===== config.mk =====
export PLATFORM = asap7
export DESIGN_NAME = decode_stage
export DESIGN_NICKNAME = d
export VERILOG_FILES = /design/src/rtl/decode_stage_pkg.sv /design/src/rtl/decode_stage_instr_decoder.sv /design/src/rtl/decode_stage.sv
export SDC_FILE = /design/constraint.sdc
export NUM_CORES = 1
export LEC_CHECK = 0
export BUFFER_PORTS_ARGS = -buffer_cell BUFx2_ASAP7_75t_R
export CAP_MARGIN = 5
export CORE_ASPECT_RATIO = 0.75
export CORE_UTILIZATION = 33
export CORNER = BC
export CTS_BUF_LIST = BUFx4_ASAP7_75t_R BUFx8_ASAP7_75t_R
export CTS_CLUSTER_DIAMETER = 10
export CTS_CLUSTER_SIZE = 28
export DETAILED_ROUTE_END_ITERATION = 10
export PLACE_DENSITY = 0.63
export SLEW_MARGIN = 20
export SYNTH_ARGS = -nofsm -noshare
export SYNTH_HDL_FRONTEND = slang
export SYNTH_SLANG_ARGS = --single-unit

===== constraint.sdc =====
# times in ps, capacitances in fF
create_clock -name clock -period 390 [get_ports clock]
set_clock_uncertainty 10 [all_clocks]
set_input_delay 58.5 -clock clock [delete_from_list [all_inputs] [get_ports clock]]
set_output_delay 58.5 -clock clock [all_outputs]
set_load 3 [all_outputs]

===== src/rtl/decode_stage_pkg.sv =====
// Shared decode definitions for the ID stage: opcode/funct encodings, ALU op codes,
// and the control bundle carried through the ID/EX register.
package decode_stage_pkg;

   localparam logic [5:0] OP_RTYPE = 6'h00;
   localparam logic [5:0] OP_J     = 6'h02;
   localparam logic [5:0] OP_BEQ   = 6'h04;
   localparam logic [5:0] OP_BNE   = 6'h05;
   localparam logic [5:0] OP_ADDI  = 6'h08;
   localparam logic [5:0] OP_ANDI  = 6'h0C;
   localparam logic [5:0] OP_ORI   = 6'h0D;
   localparam logic [5:0] OP_LUI   = 6'h0F;
   localparam logic [5:0] OP_LW    = 6'h23;
   localparam logic [5:0] OP_SW    = 6'h2B;

   localparam logic [5:0] FN_ADD   = 6'h20;
   localparam logic [5:0] FN_SUB   = 6'h22;
   localparam logic [5:0] FN_AND   = 6'h24;
   localparam logic [5:0] FN_OR    = 6'h25;
   localparam logic [5:0] FN_SLT   = 6'h2A;

   typedef enum logic [3:0] {
      ALU_ADD = 4'd0,
      ALU_SUB = 4'd1,
      ALU_AND = 4'd2,
      ALU_OR  = 4'd3,
      ALU_SLT = 4'd4,
      ALU_LUI = 4'd5
   } aluop_e;

   typedef struct packed {
      aluop_e aluop;
      logic   alusrc;
      logic   memread;
      logic   memwrite;
      logic   regwrite;
      logic   branch;
      logic   bne;
      logic   jump;
      logic   illegal;
   } ctrl_t;

endpackage


===== src/rtl/decode_stage_instr_decoder.sv =====
// Combinational MIPS32 subset decoder: instruction word -> control, destination, immediate.
module decode_stage_instr_decoder
   import decode_stage_pkg::*;
(
   input  logic [31:0] instr_i,
   output ctrl_t       ctrl_o,
   output logic [4:0]  dest_o,
   output logic [31:0] imm_o,
   output logic        uses_rt_o
);

   logic [5:0]  op, funct;
   logic [4:0]  rt, rd;
   logic [31:0] sext, zext;

   assign op    = instr_i[31:26];
   assign rt    = instr_i[20:16];
   assign rd    = instr_i[15:11];
   assign funct = instr_i[5:0];
   assign sext  = {{16{instr_i[15]}}, instr_i[15:0]};
   assign zext  = {16'h0, instr_i[15:0]};

   always_comb begin
      ctrl_o    = '0;
      dest_o    = '0;
      imm_o     = '0;
      uses_rt_o = 1'b0;
      case (op)
         OP_RTYPE: begin
            uses_rt_o = 1'b1;
            case (funct)
               FN_ADD:  ctrl_o.aluop = ALU_ADD;
               FN_SUB:  ctrl_o.aluop = ALU_SUB;
               FN_AND:  ctrl_o.aluop = ALU_AND;
               FN_OR:   ctrl_o.aluop = ALU_OR;
               FN_SLT:  ctrl_o.aluop = ALU_SLT;
               default: ctrl_o.illegal = 1'b1;
            endcase
            if (!ctrl_o.illegal) dest_o = rd;
         end
         OP_ADDI: begin ctrl_o.alusrc = 1'b1; dest_o = rt; imm_o = sext; end
         OP_ANDI: begin ctrl_o.aluop = ALU_AND; ctrl_o.alusrc = 1'b1; dest_o = rt; imm_o = zext; end
         OP_ORI:  begin ctrl_o.aluop = ALU_OR;  ctrl_o.alusrc = 1'b1; dest_o = rt; imm_o = zext; end
         OP_LUI:  begin
            ctrl_o.aluop  = ALU_LUI;
            ctrl_o.alusrc = 1'b1;
            dest_o        = rt;
            imm_o         = {instr_i[15:0], 16'h0};
         end
         OP_LW: begin ctrl_o.alusrc = 1'b1; ctrl_o.memread = 1'b1; dest_o = rt; imm_o = sext; end
         OP_SW: begin
            ctrl_o.alusrc   = 1'b1;
            ctrl_o.memwrite = 1'b1;
            imm_o           = sext;
            uses_rt_o       = 1'b1;
         end
         // Branches compare rs/rt in the ALU, so they subtract.
         OP_BEQ: begin ctrl_o.aluop = ALU_SUB; ctrl_o.branch = 1'b1; imm_o = sext; uses_rt_o = 1'b1; end
         OP_BNE: begin
            ctrl_o.aluop  = ALU_SUB;
            ctrl_o.branch = 1'b1;
            ctrl_o.bne    = 1'b1;
            imm_o         = sext;
            uses_rt_o     = 1'b1;
         end
         OP_J:    begin ctrl_o.jump = 1'b1; imm_o = {6'h0, instr_i[25:0]}; end
         default: ctrl_o.illegal = 1'b1;
      endcase
      ctrl_o.regwrite = (dest_o != 5'd0);
   end

endmodule


===== src/rtl/decode_stage.sv =====
// ID stage: register-port addressing, writeback bypass, load-use hazard detection and
// the ID/EX pipeline register with flush/stall handling.
module decode_stage
   import decode_stage_pkg::*;
#(
   parameter int DATA_WIDTH = 32,
   parameter int ADDR_WIDTH = 5
) (
   input  logic                  clock,
   input  logic                  reset,
   input  logic                  if_valid,
   input  logic [31:0]           if_instr,
   input  logic [31:0]           if_pc,
   output logic                  if_ready,
   output logic [ADDR_WIDTH-1:0] addra,
   output logic [ADDR_WIDTH-1:0] addrb,
   input  logic [DATA_WIDTH-1:0] dataa,
   input  logic [DATA_WIDTH-1:0] datab,
   input  logic                  enc,
   input  logic [ADDR_WIDTH-1:0] addrc,
   input  logic [DATA_WIDTH-1:0] datac,
   input  logic                  flush,
   input  logic                  ex_stall,
   output logic                  ex_valid,
   output logic [31:0]           ex_pc,
   output logic [DATA_WIDTH-1:0] ex_rs_data,
   output logic [DATA_WIDTH-1:0] ex_rt_data,
   output logic [ADDR_WIDTH-1:0] ex_rs,
   output logic [ADDR_WIDTH-1:0] ex_rt,
   output logic [ADDR_WIDTH-1:0] ex_dest,
   output logic [31:0]           ex_imm,
   output logic [3:0]            ex_aluop,
   output logic                  ex_alusrc,
   output logic                  ex_memread,
   output logic                  ex_memwrite,
   output logic                  ex_regwrite,
   output logic                  ex_branch,
   output logic                  ex_bne,
   output logic                  ex_jump,
   output logic                  ex_illegal
);

   ctrl_t                 dec_ctrl;
   logic [4:0]            dec_dest;
   logic [31:0]           dec_imm;
   logic                  dec_uses_rt;
   logic [ADDR_WIDTH-1:0] rs, rt;
   logic [DATA_WIDTH-1:0] rs_fwd, rt_fwd;
   logic                  hazard;

   logic                  valid_q, valid_d;
   ctrl_t                 ctrl_q, ctrl_d;
   logic [31:0]           pc_q, pc_d, imm_q, imm_d;
   logic [DATA_WIDTH-1:0] rsd_q, rsd_d, rtd_q, rtd_d;
   logic [ADDR_WIDTH-1:0] rs_q, rs_d, rt_q, rt_d, dest_q, dest_d;

   decode_stage_instr_decoder u_dec (
      .instr_i   (if_instr),
      .ctrl_o    (dec_ctrl),
      .dest_o    (dec_dest),
      .imm_o     (dec_imm),
      .uses_rt_o (dec_uses_rt)
   );

   assign rs    = ADDR_WIDTH'(if_instr[25:21]);
   assign rt    = ADDR_WIDTH'(if_instr[20:16]);
   assign addra = rs;
   assign addrb = rt;

   // Registers commits at the same edge we sample, so a matching write must be bypassed.
   assign rs_fwd = (rs == '0) ? '0 : (enc && addrc == rs) ? datac : dataa;
   assign rt_fwd = (rt == '0) ? '0 : (enc && addrc == rt) ? datac : datab;

   assign hazard = valid_q && ctrl_q.memread && (dest_q != '0) &&
                   ((dest_q == rs) || (dec_uses_rt && dest_q == rt));

   assign if_ready = !reset && (flush || (!ex_stall && !hazard));

   always_comb begin
      valid_d = valid_q;
      ctrl_d  = ctrl_q;
      pc_d    = pc_q;
      imm_d   = imm_q;
      rsd_d   = rsd_q;
      rtd_d   = rtd_q;
      rs_d    = rs_q;
      rt_d    = rt_q;
      dest_d  = dest_q;
      if (flush || (!ex_stall && (hazard || !if_valid))) begin
         valid_d = 1'b0;
         ctrl_d  = '0;
         pc_d    = '0;
         imm_d   = '0;
         rsd_d   = '0;
         rtd_d   = '0;
         rs_d    = '0;
         rt_d    = '0;
         dest_d  = '0;
      end else if (ex_stall) begin
         // Keep held operands coherent with writebacks that land during the stall.
         if (enc && addrc != '0 && addrc == rs_q) rsd_d = datac;
         if (enc && addrc != '0 && addrc == rt_q) rtd_d = datac;
      end else begin
         valid_d = 1'b1;
         ctrl_d  = dec_ctrl;
         pc_d    = if_pc;
         imm_d   = dec_imm;
         rsd_d   = rs_fwd;
         rtd_d   = rt_fwd;
         rs_d    = rs;
         rt_d    = rt;
         dest_d  = ADDR_WIDTH'(dec_dest);
      end
   end

   always_ff @(posedge clock) begin
      if (reset) begin
         valid_q <= 1'b0;
         ctrl_q  <= '0;
         pc_q    <= '0;
         imm_q   <= '0;
         rsd_q   <= '0;
         rtd_q   <= '0;
         rs_q    <= '0;
         rt_q    <= '0;
         dest_q  <= '0;
      end else begin
         valid_q <= valid_d;
         ctrl_q  <= ctrl_d;
         pc_q    <= pc_d;
         imm_q   <= imm_d;
         rsd_q   <= rsd_d;
         rtd_q   <= rtd_d;
         rs_q    <= rs_d;
         rt_q    <= rt_d;
         dest_q  <= dest_d;
      end
   end

   assign ex_valid    = valid_q;
   assign ex_pc       = pc_q;
   assign ex_rs_data  = rsd_q;
   assign ex_rt_data  = rtd_q;
   assign ex_rs       = rs_q;
   assign ex_rt       = rt_q;
   assign ex_dest     = dest_q;
   assign ex_imm      = imm_q;
   assign ex_aluop    = ctrl_q.aluop;
   assign ex_alusrc   = ctrl_q.alusrc;
   assign ex_memread  = ctrl_q.memread;
   assign ex_memwrite = ctrl_q.memwrite;
   assign ex_regwrite = ctrl_q.regwrite;
   assign ex_branch   = ctrl_q.branch;
   assign ex_bne      = ctrl_q.bne;
   assign ex_jump     = ctrl_q.jump;
   assign ex_illegal  = ctrl_q.illegal;

endmodule


==> impl_metrics.csv, run 1 <==
group,metric,value,unit
yosys,yosysSeqAreaShare,0.403,
timing,worstMarginPinSlew,159,ps
yosys,syn_avg_cell_area,0.129,um2
finish,design_area,138,um2
yosys,synth.distinct_cells,35,
grt,grt_first_pass_wirelength,4.88,mm
timing,drv_slew,0,
grt,track_usage,0.0943,
timing,rsz0062_at_grt,"false",
grt,grt_pass1_vias,8525,
power_and_ir_drop,internal_power,0.000991,W
routing,wl_m2,1.26,mm
clock_network,clk_latency,60,ps
die,dieHeight,18.0,um
clock_network,cts.sinks,155,
power_and_ir_drop,power_frac_comb,0.198,
setup_path,r2r-end,"ex_rt_data[21]$_SDFFE_PP0P_",
die,die_area,418,um2
clock_network,cts_resized,0,
yosys,yosysWarningCount,1,
worst_hold_path,min_from,"if_instr[10]",
placed_design,place_area,134,um2
timing,hold_violations,0,
routing,avgRoutedWirePerCell,2.62,um
power_and_ir_drop,clkPwrFrac,0.341,
yosys,yosysTopAreaCell,"DFFHQNx1",
setup_path,start_kind,"flop",
setup_path,cp_slowest_cell,"OA211x2",
clock_network,cts_buffers,17,
setup_path,critPathMaxFanout,69,
finish,drive_gt1_frac,0.552,
die,rows,58,
yosys,syn_nets,1042,
finish,final_nets,1326,
worst_hold_path,holdPathEnd,"ex_imm[10]$_SDFFE_PP0N_",
timing,finalCritPeriodShare,0.863,
setup_path,critPathArrivalTime,383,ps
power_and_ir_drop,power_switching,0.000403,W
setup_path,reg2reg_slack,54,ps
power_and_ir_drop,power_leakage,87.2,nW
worst_hold_path,hp-class,"primary input to flop",
yosys,ys.flop_type,"DFFHQNx1",
finish,final_cell_mix,"336 x BUFx2, 172 x INVx1, 155 x DFFHQNx1",
power_and_ir_drop,irDropWorstVdd,5.01,mV
clock_network,cts_tree,"built",
placed_design,place_congestion,0.562,
routing,drc,0,
routing,initialDrtViolationCount,452,
die,core-area,332,um2
worst_hold_path,min_path_cells,3,
clock_network,hold_buffers,0,
finish,layout_commonest_cell,"BUFx2",
timing,fmax,2970,MHz
placed_design,dp_hpwl,2.50,mm
finish,area_growth,23.1,%
die,initial_core_util,0.338,
timing,timing.final.crit_period,336,ps
routing,wl_m3,1.38,mm
die,dieWidth,23.3,um
routing,dr.pass1.iters,4,
power_and_ir_drop,swShare,0.289,
yosys,syn_area,112,um2
grt,grt_overflow,0,
setup_path,crit_type,"flop to flop",
setup_path,required,436,ps
routing,num_vias,9623,
clock_network,clkTransAtPathRegs,14,ps
yosys,synthCells,871,
routing,route.m4.wl,533,um
yosys,synth-seq-cells,155,
grt,grt_max_degree,70,
clock_network,cts_buffer_depth,2,
timing,slew_headroom,0.502,
yosys,synthTopCellsByArea,"DFFHQNx1 40%, OA211x2 14%, AO221x1 8.7%",
setup_path,endpoint_kind,"flop",
yosys,async_flop_share,0,
setup_path,reg2reg_from,"ex_dest[2]$_SDFFE_PP0N_",
timing,fin_tns_setup,0,ps
finish,num_antenna_cells,0,
setup_path,critPathTopFamily,"compound AO/OA/AOI/OAI gates",
setup_path,crit_cells,7,
routing,vias_per_cell,7.49,
clock_network,post-cts-setup-buffers,0,
power_and_ir_drop,power-per-cell-area,10100,nW/um2
job,maxCapViolCount,0,
clock_network,htreeDepth,4,
timing,setup_viol,0,
clock_network,cts-root-buf,"BUFx4",
status,status,"complete, no violations",
setup_path,critPathMaxStageDelay,66,ps
setup_path,worstPathCellList,"XNOR2x2 > OR4x1 > OR3x1 > OA21x2 > AO22x2 > BUFx6f > OA211x2",
power_and_ir_drop,pwr-share-seq,0.461,
setup_path,crit_buf_inv,1,
placed_design,io_buffer_count,336,
setup_path,r2r_cells,7,
routing,ant_nets,0,
routing,wirelength,3.37,mm
die,io_pins,338,
yosys,synth_top_area_frac,0.403,
==> tightest hold or removal path: cells and delay by family <==
kind	cells	cell delay, ps
AOI/OAI and AO/OA	1	16
buffers and inverters	1	11
and+or+nand+nor	1	10
==> cells by family after synthesis <==
group,count (synthesis),synth area share
compound gates,266,0.291
buf+inv,256,0.135
simple gates,170,0.137
flops,155,0.403
xor+xnor,23,0.0330
other cells,1,0.000390
==> worst max-delay path by stage <==
stage | from | end
after floorplan | addrc[3] | ex_rt_data[10]$_SDFFE_PP0P_
after global placement | if_instr[26] | ex_rt_data[30]$_SDFFE_PP0P_
after detailed placement | if_instr[26] | ex_rs_data[27]$_SDFFE_PP0P_
after CTS | ex_dest[2]$_SDFFE_PP0N_ | if_ready
after global routing | ex_dest[2]$_SDFFE_PP0N_ | if_ready
final | ex_dest[2]$_SDFFE_PP0N_ | ex_rt_data[21]$_SDFFE_PP0P_
==> through the flow <==
step	setup slack (ps)	utilization	cells	hold slack (ps)	power (W)
4_1_cts	71.4	0.416	1284	11.3	0.00140
2_1_floorplan	142	-	871	36.4	0.000856
3_5_place_dp	70.1	0.402	1252	38.2	0.000938
6_report	53.5	0.416	1284	14.4	0.00139
5_1_grt	64.1	0.416	1284	9.68	0.00143
3_3_place_gp	74.1	0.402	1252	39.3	0.000938
==> synth_stat cells, drive strengths merged, types with 13 or more instances <==
| library cell | number |
|---|---|
| AO21 | 16 |
| AND3 | 24 |
| XNOR2 | 13 |
| AO221 | 67 |
| INV | 173 |
| OR2 | 48 |
| OA211 | 135 |
| BUF | 83 |
| OA21 | 21 |
| AO22 | 15 |
| DFFHQN | 155 |
| AND2 | 33 |
| NAND2 | 28 |
==> power by group through the flow <==
stage / clock network [W] / registers [W] / logic [W]
6_report: 0.000476 / 0.000643 / 0.000275
2_1_floorplan: 0 / 0.000662 / 0.000195
5_1_grt: 0.000503 / 0.000643 / 0.000287
3_5_place_dp: 0 / 0.000663 / 0.000275
4_1_cts: 0.000484 / 0.000643 / 0.000276
3_3_place_gp: 0 / 0.000663 / 0.000275
==> state kept, by name, summed over array words and instances, names as in the netlist <==
name	flops
ex_rt	5
ex_illegal	1
ex_pc	32
ex_alusrc	1
ex_rs_data	32
ex_dest	5
ex_valid	1
ex_branch	1
ex_memread	1
ex_memwrite	1
ex_aluop	3
ex_rs	5
ex_imm	32
ex_jump	1
ex_rt_data	32
ex_regwrite	1
ex_bne	1
==> cell type report <==
class                           instances  area [um2]
Fill cell                            1628         194
Multi-Input combinational cell        459        51.8
Sequential cell                       155        45.2
Timing Repair Buffer                  348        25.7
Inverter                              173        7.58
Tap cell                              116        3.38
Clock buffer                           18        3.08
Clock inverter                         14        1.37
Tie cell                                1      0.0437
==> per-layer routing <==
layer / global-route usage / vias to the layer above / share of wire
M1: - / 3574 / -
M2: 0.227 / 4919 / 0.38
M3: 0.160 / 910 / 0.41
M4: 0.0471 / 220 / 0.16
M5: 0.0334 / 0 / 0.057
M6: 0 / 0 / 0
M7: 0 / - / 0
(Power assumes the default switching activity.)
==> run 2, diff against run 1 <==
Settings changed: CORE_UTILIZATION 33 to 25, PLACE_DENSITY 0.63 to 0.53.
Clock period 390 ps to 423 ps, I/O delays scaled along.
==> impl_metrics.csv, run 2 (synthesis gave the netlist of run 1 again) <==
group,metric,value,unit
status,status,"complete, no violations",
power_and_ir_drop,power_frac_comb,0.194,
setup_path,critPathArrivalTime,238,ps
setup_path,reg2reg_from,"ex_dest[2]$_SDFFE_PP0N_",
timing,fin_tns_setup,0,ps
die,dieHeight,20.3,um
routing,num_vias,9607,
setup_path,critPathMaxStageDelay,54,ps
finish,drive_gt1_frac,0.550,
routing,dr.pass1.iters,5,
finish,fin_cells,1296,
power_and_ir_drop,clkPwrFrac,0.355,
timing,drv_slew,0,
power_and_ir_drop,swShare,0.287,
setup_path,start_kind,"flop",
die,rows,67,
setup_path,required,350,ps
die,die_area,538,um2
routing,ant_nets,0,
grt,grt_overflow,0,
placed_design,io_buffer_count,336,
grt,track_usage,0.0809,
timing,hold_ws,28.3,ps
grt,grt_pass1_vias,8707,
clock_network,clkTransAtPathRegs,15,ps
power_and_ir_drop,irDropWorstVdd,1.99,mV
finish,design_area,138,um2
clock_network,cts-root-buf,"BUFx8",
grt,grt_max_degree,63,
finish,area_growth,23.4,%
routing,drc,0,
placed_design,place_congestion,0.582,
grt,grt_first_pass_wirelength,5.25,mm
worst_hold_path,holdPathEnd,"ex_imm[7]$_SDFFE_PP0N_",
finish,num_antenna_cells,0,
setup_path,worstPathCellList,"XNOR2x2 > OR4x1 > OR3x1 > OA21x2 > AOI21x1 > NOR2x1 > BUFx2",
die,core-area,442,um2
placed_design,dp.cells,1264,
routing,vias_per_cell,7.41,
power_and_ir_drop,pwr-share-seq,0.451,
clock_network,cts_buffer_depth,2,
clock_network,cts_tree,"built",
power_and_ir_drop,internal_power,0.000938,W
clock_network,hold_buffers,0,
finish,final_cell_mix,"336 x BUFx2, 172 x INVx1, 155 x DFFHQNx1",
power_and_ir_drop,power_switching,0.000377,W
routing,initialDrtViolationCount,316,
die,io_pins,338,
worst_hold_path,min_path_cells,3,
routing,avgRoutedWirePerCell,2.85,um
setup_path,r2r_cells,7,
job,maxCapViolCount,0,
setup_path,r2r-end,"ex_rt_data[31]$_SDFFE_PP0P_",
clock_network,cts_resized,0,
die,dieWidth,26.5,um
worst_hold_path,hp-class,"primary input to flop",
power_and_ir_drop,power_leakage,87.2,nW
clock_network,cts_buffers,17,
finish,layout_commonest_cell,"BUFx2",
setup_path,critPathMaxFanout,5,
timing,worstMarginPinSlew,173,ps
finish,final_nets,1320,
placed_design,dp_hpwl,2.75,mm
timing,rsz0062_at_grt,"false",
setup_path,endpoint_kind,"output port",
timing,timing.final.crit_period,311,ps
timing,fmax,3210,MHz
power_and_ir_drop,p_total,0.00131,W
timing,setup_viol,0,
timing,hold_violations,0,
finish,n_fill_cell,2111,
clock_network,cts.sinks,155,
timing,slew_headroom,0.461,
setup_path,critPathTopFamily,"simple AND/OR/NAND/NOR gates",
setup_path,crit_buf_inv,1,
setup_path,crit_type,"flop to output port",
setup_path,cp_slowest_cell,"DFFHQNx1",
die,initial_core_util,0.254,
clock_network,clk_latency,50,ps
clock_network,htreeDepth,4,
power_and_ir_drop,power-per-cell-area,9500,nW/um2
clock_network,post-cts-setup-buffers,0,
worst_hold_path,min_from,"if_instr[7]",
setup_path,reg2reg_slack,122,ps
routing,wirelength,3.70,mm
placed_design,place_area,134,um2
timing,finalCritPeriodShare,0.736,
## run 2: cell type report
class | instances | area, um2 | share of cell area
Timing Repair Buffer | 342 | 25.1 | 0.182
Clock inverter | 12 | 1.28 | 0.00927
Tap cell | 134 | 3.91 | 0.0282
Tie cell | 1 | 0.0437 | 0.000316
Clock buffer | 20 | 3.50 | 0.0253
Multi-Input combinational cell | 459 | 51.8 | 0.374
Inverter | 173 | 7.58 | 0.0548
Sequential cell | 155 | 45.2 | 0.327
## run 2: worst max path at each step
stage | startpoint | to | slack [ps] | depth (start not counted)
2_1_floorplan | addrc[3] | ex_rt_data[10]$_SDFFE_PP0P_ | 171 | 8
6_report | ex_dest[2]$_SDFFE_PP0N_ | if_ready | 112 | 7
5_1_grt | ex_dest[3]$_SDFFE_PP0N_ | if_ready | 101 | 7
4_1_cts | ex_dest[2]$_SDFFE_PP0N_ | if_ready | 106 | 7
3_3_place_gp | if_instr[26] | ex_rt_data[8]$_SDFFE_PP0P_ | 90 | 8
3_5_place_dp | if_instr[26] | ex_rt_data[14]$_SDFFE_PP0P_ | 89 | 8
## run 2: worst reg2reg max path, delay by kind of cell (launching register included)
kind / cells / stage delay [ps]
simple gates: 2 / 45
buf+inv: 1 / 50
xor+xnor: 1 / 31
flops: 1 / 54
compound gates: 3 / 110
## run 2: per-stage QoR
step / setup WS, ps / utilization
after global routing: 101 / 0.313
after detailed placement: 88.9 / 0.303
after floorplan: 171 / -
final: 112 / 0.313
after CTS: 106 / 0.313
after global placement: 90.1 / 0.303
## run 2: power groups by stage
stage                     Combinational (W)  Clock (W)  Sequential [W]
after CTS                          0.000256   0.000477        0.000593
after global placement             0.000256          0        0.000611
after detailed placement           0.000255          0        0.000611
after floorplan                    0.000180          0        0.000610
final                              0.000255   0.000467        0.000593
after global routing               0.000267   0.000496        0.000593
## run 2: per-layer routing
metal	up-vias	GRT usage	wire length (um)
M1	3562	-	-
M7	-	0	0
M5	2	0.0310	225
M2	5069	0.182	1430
M6	0	0	0
M3	762	0.143	1560
M4	212	0.0437	479
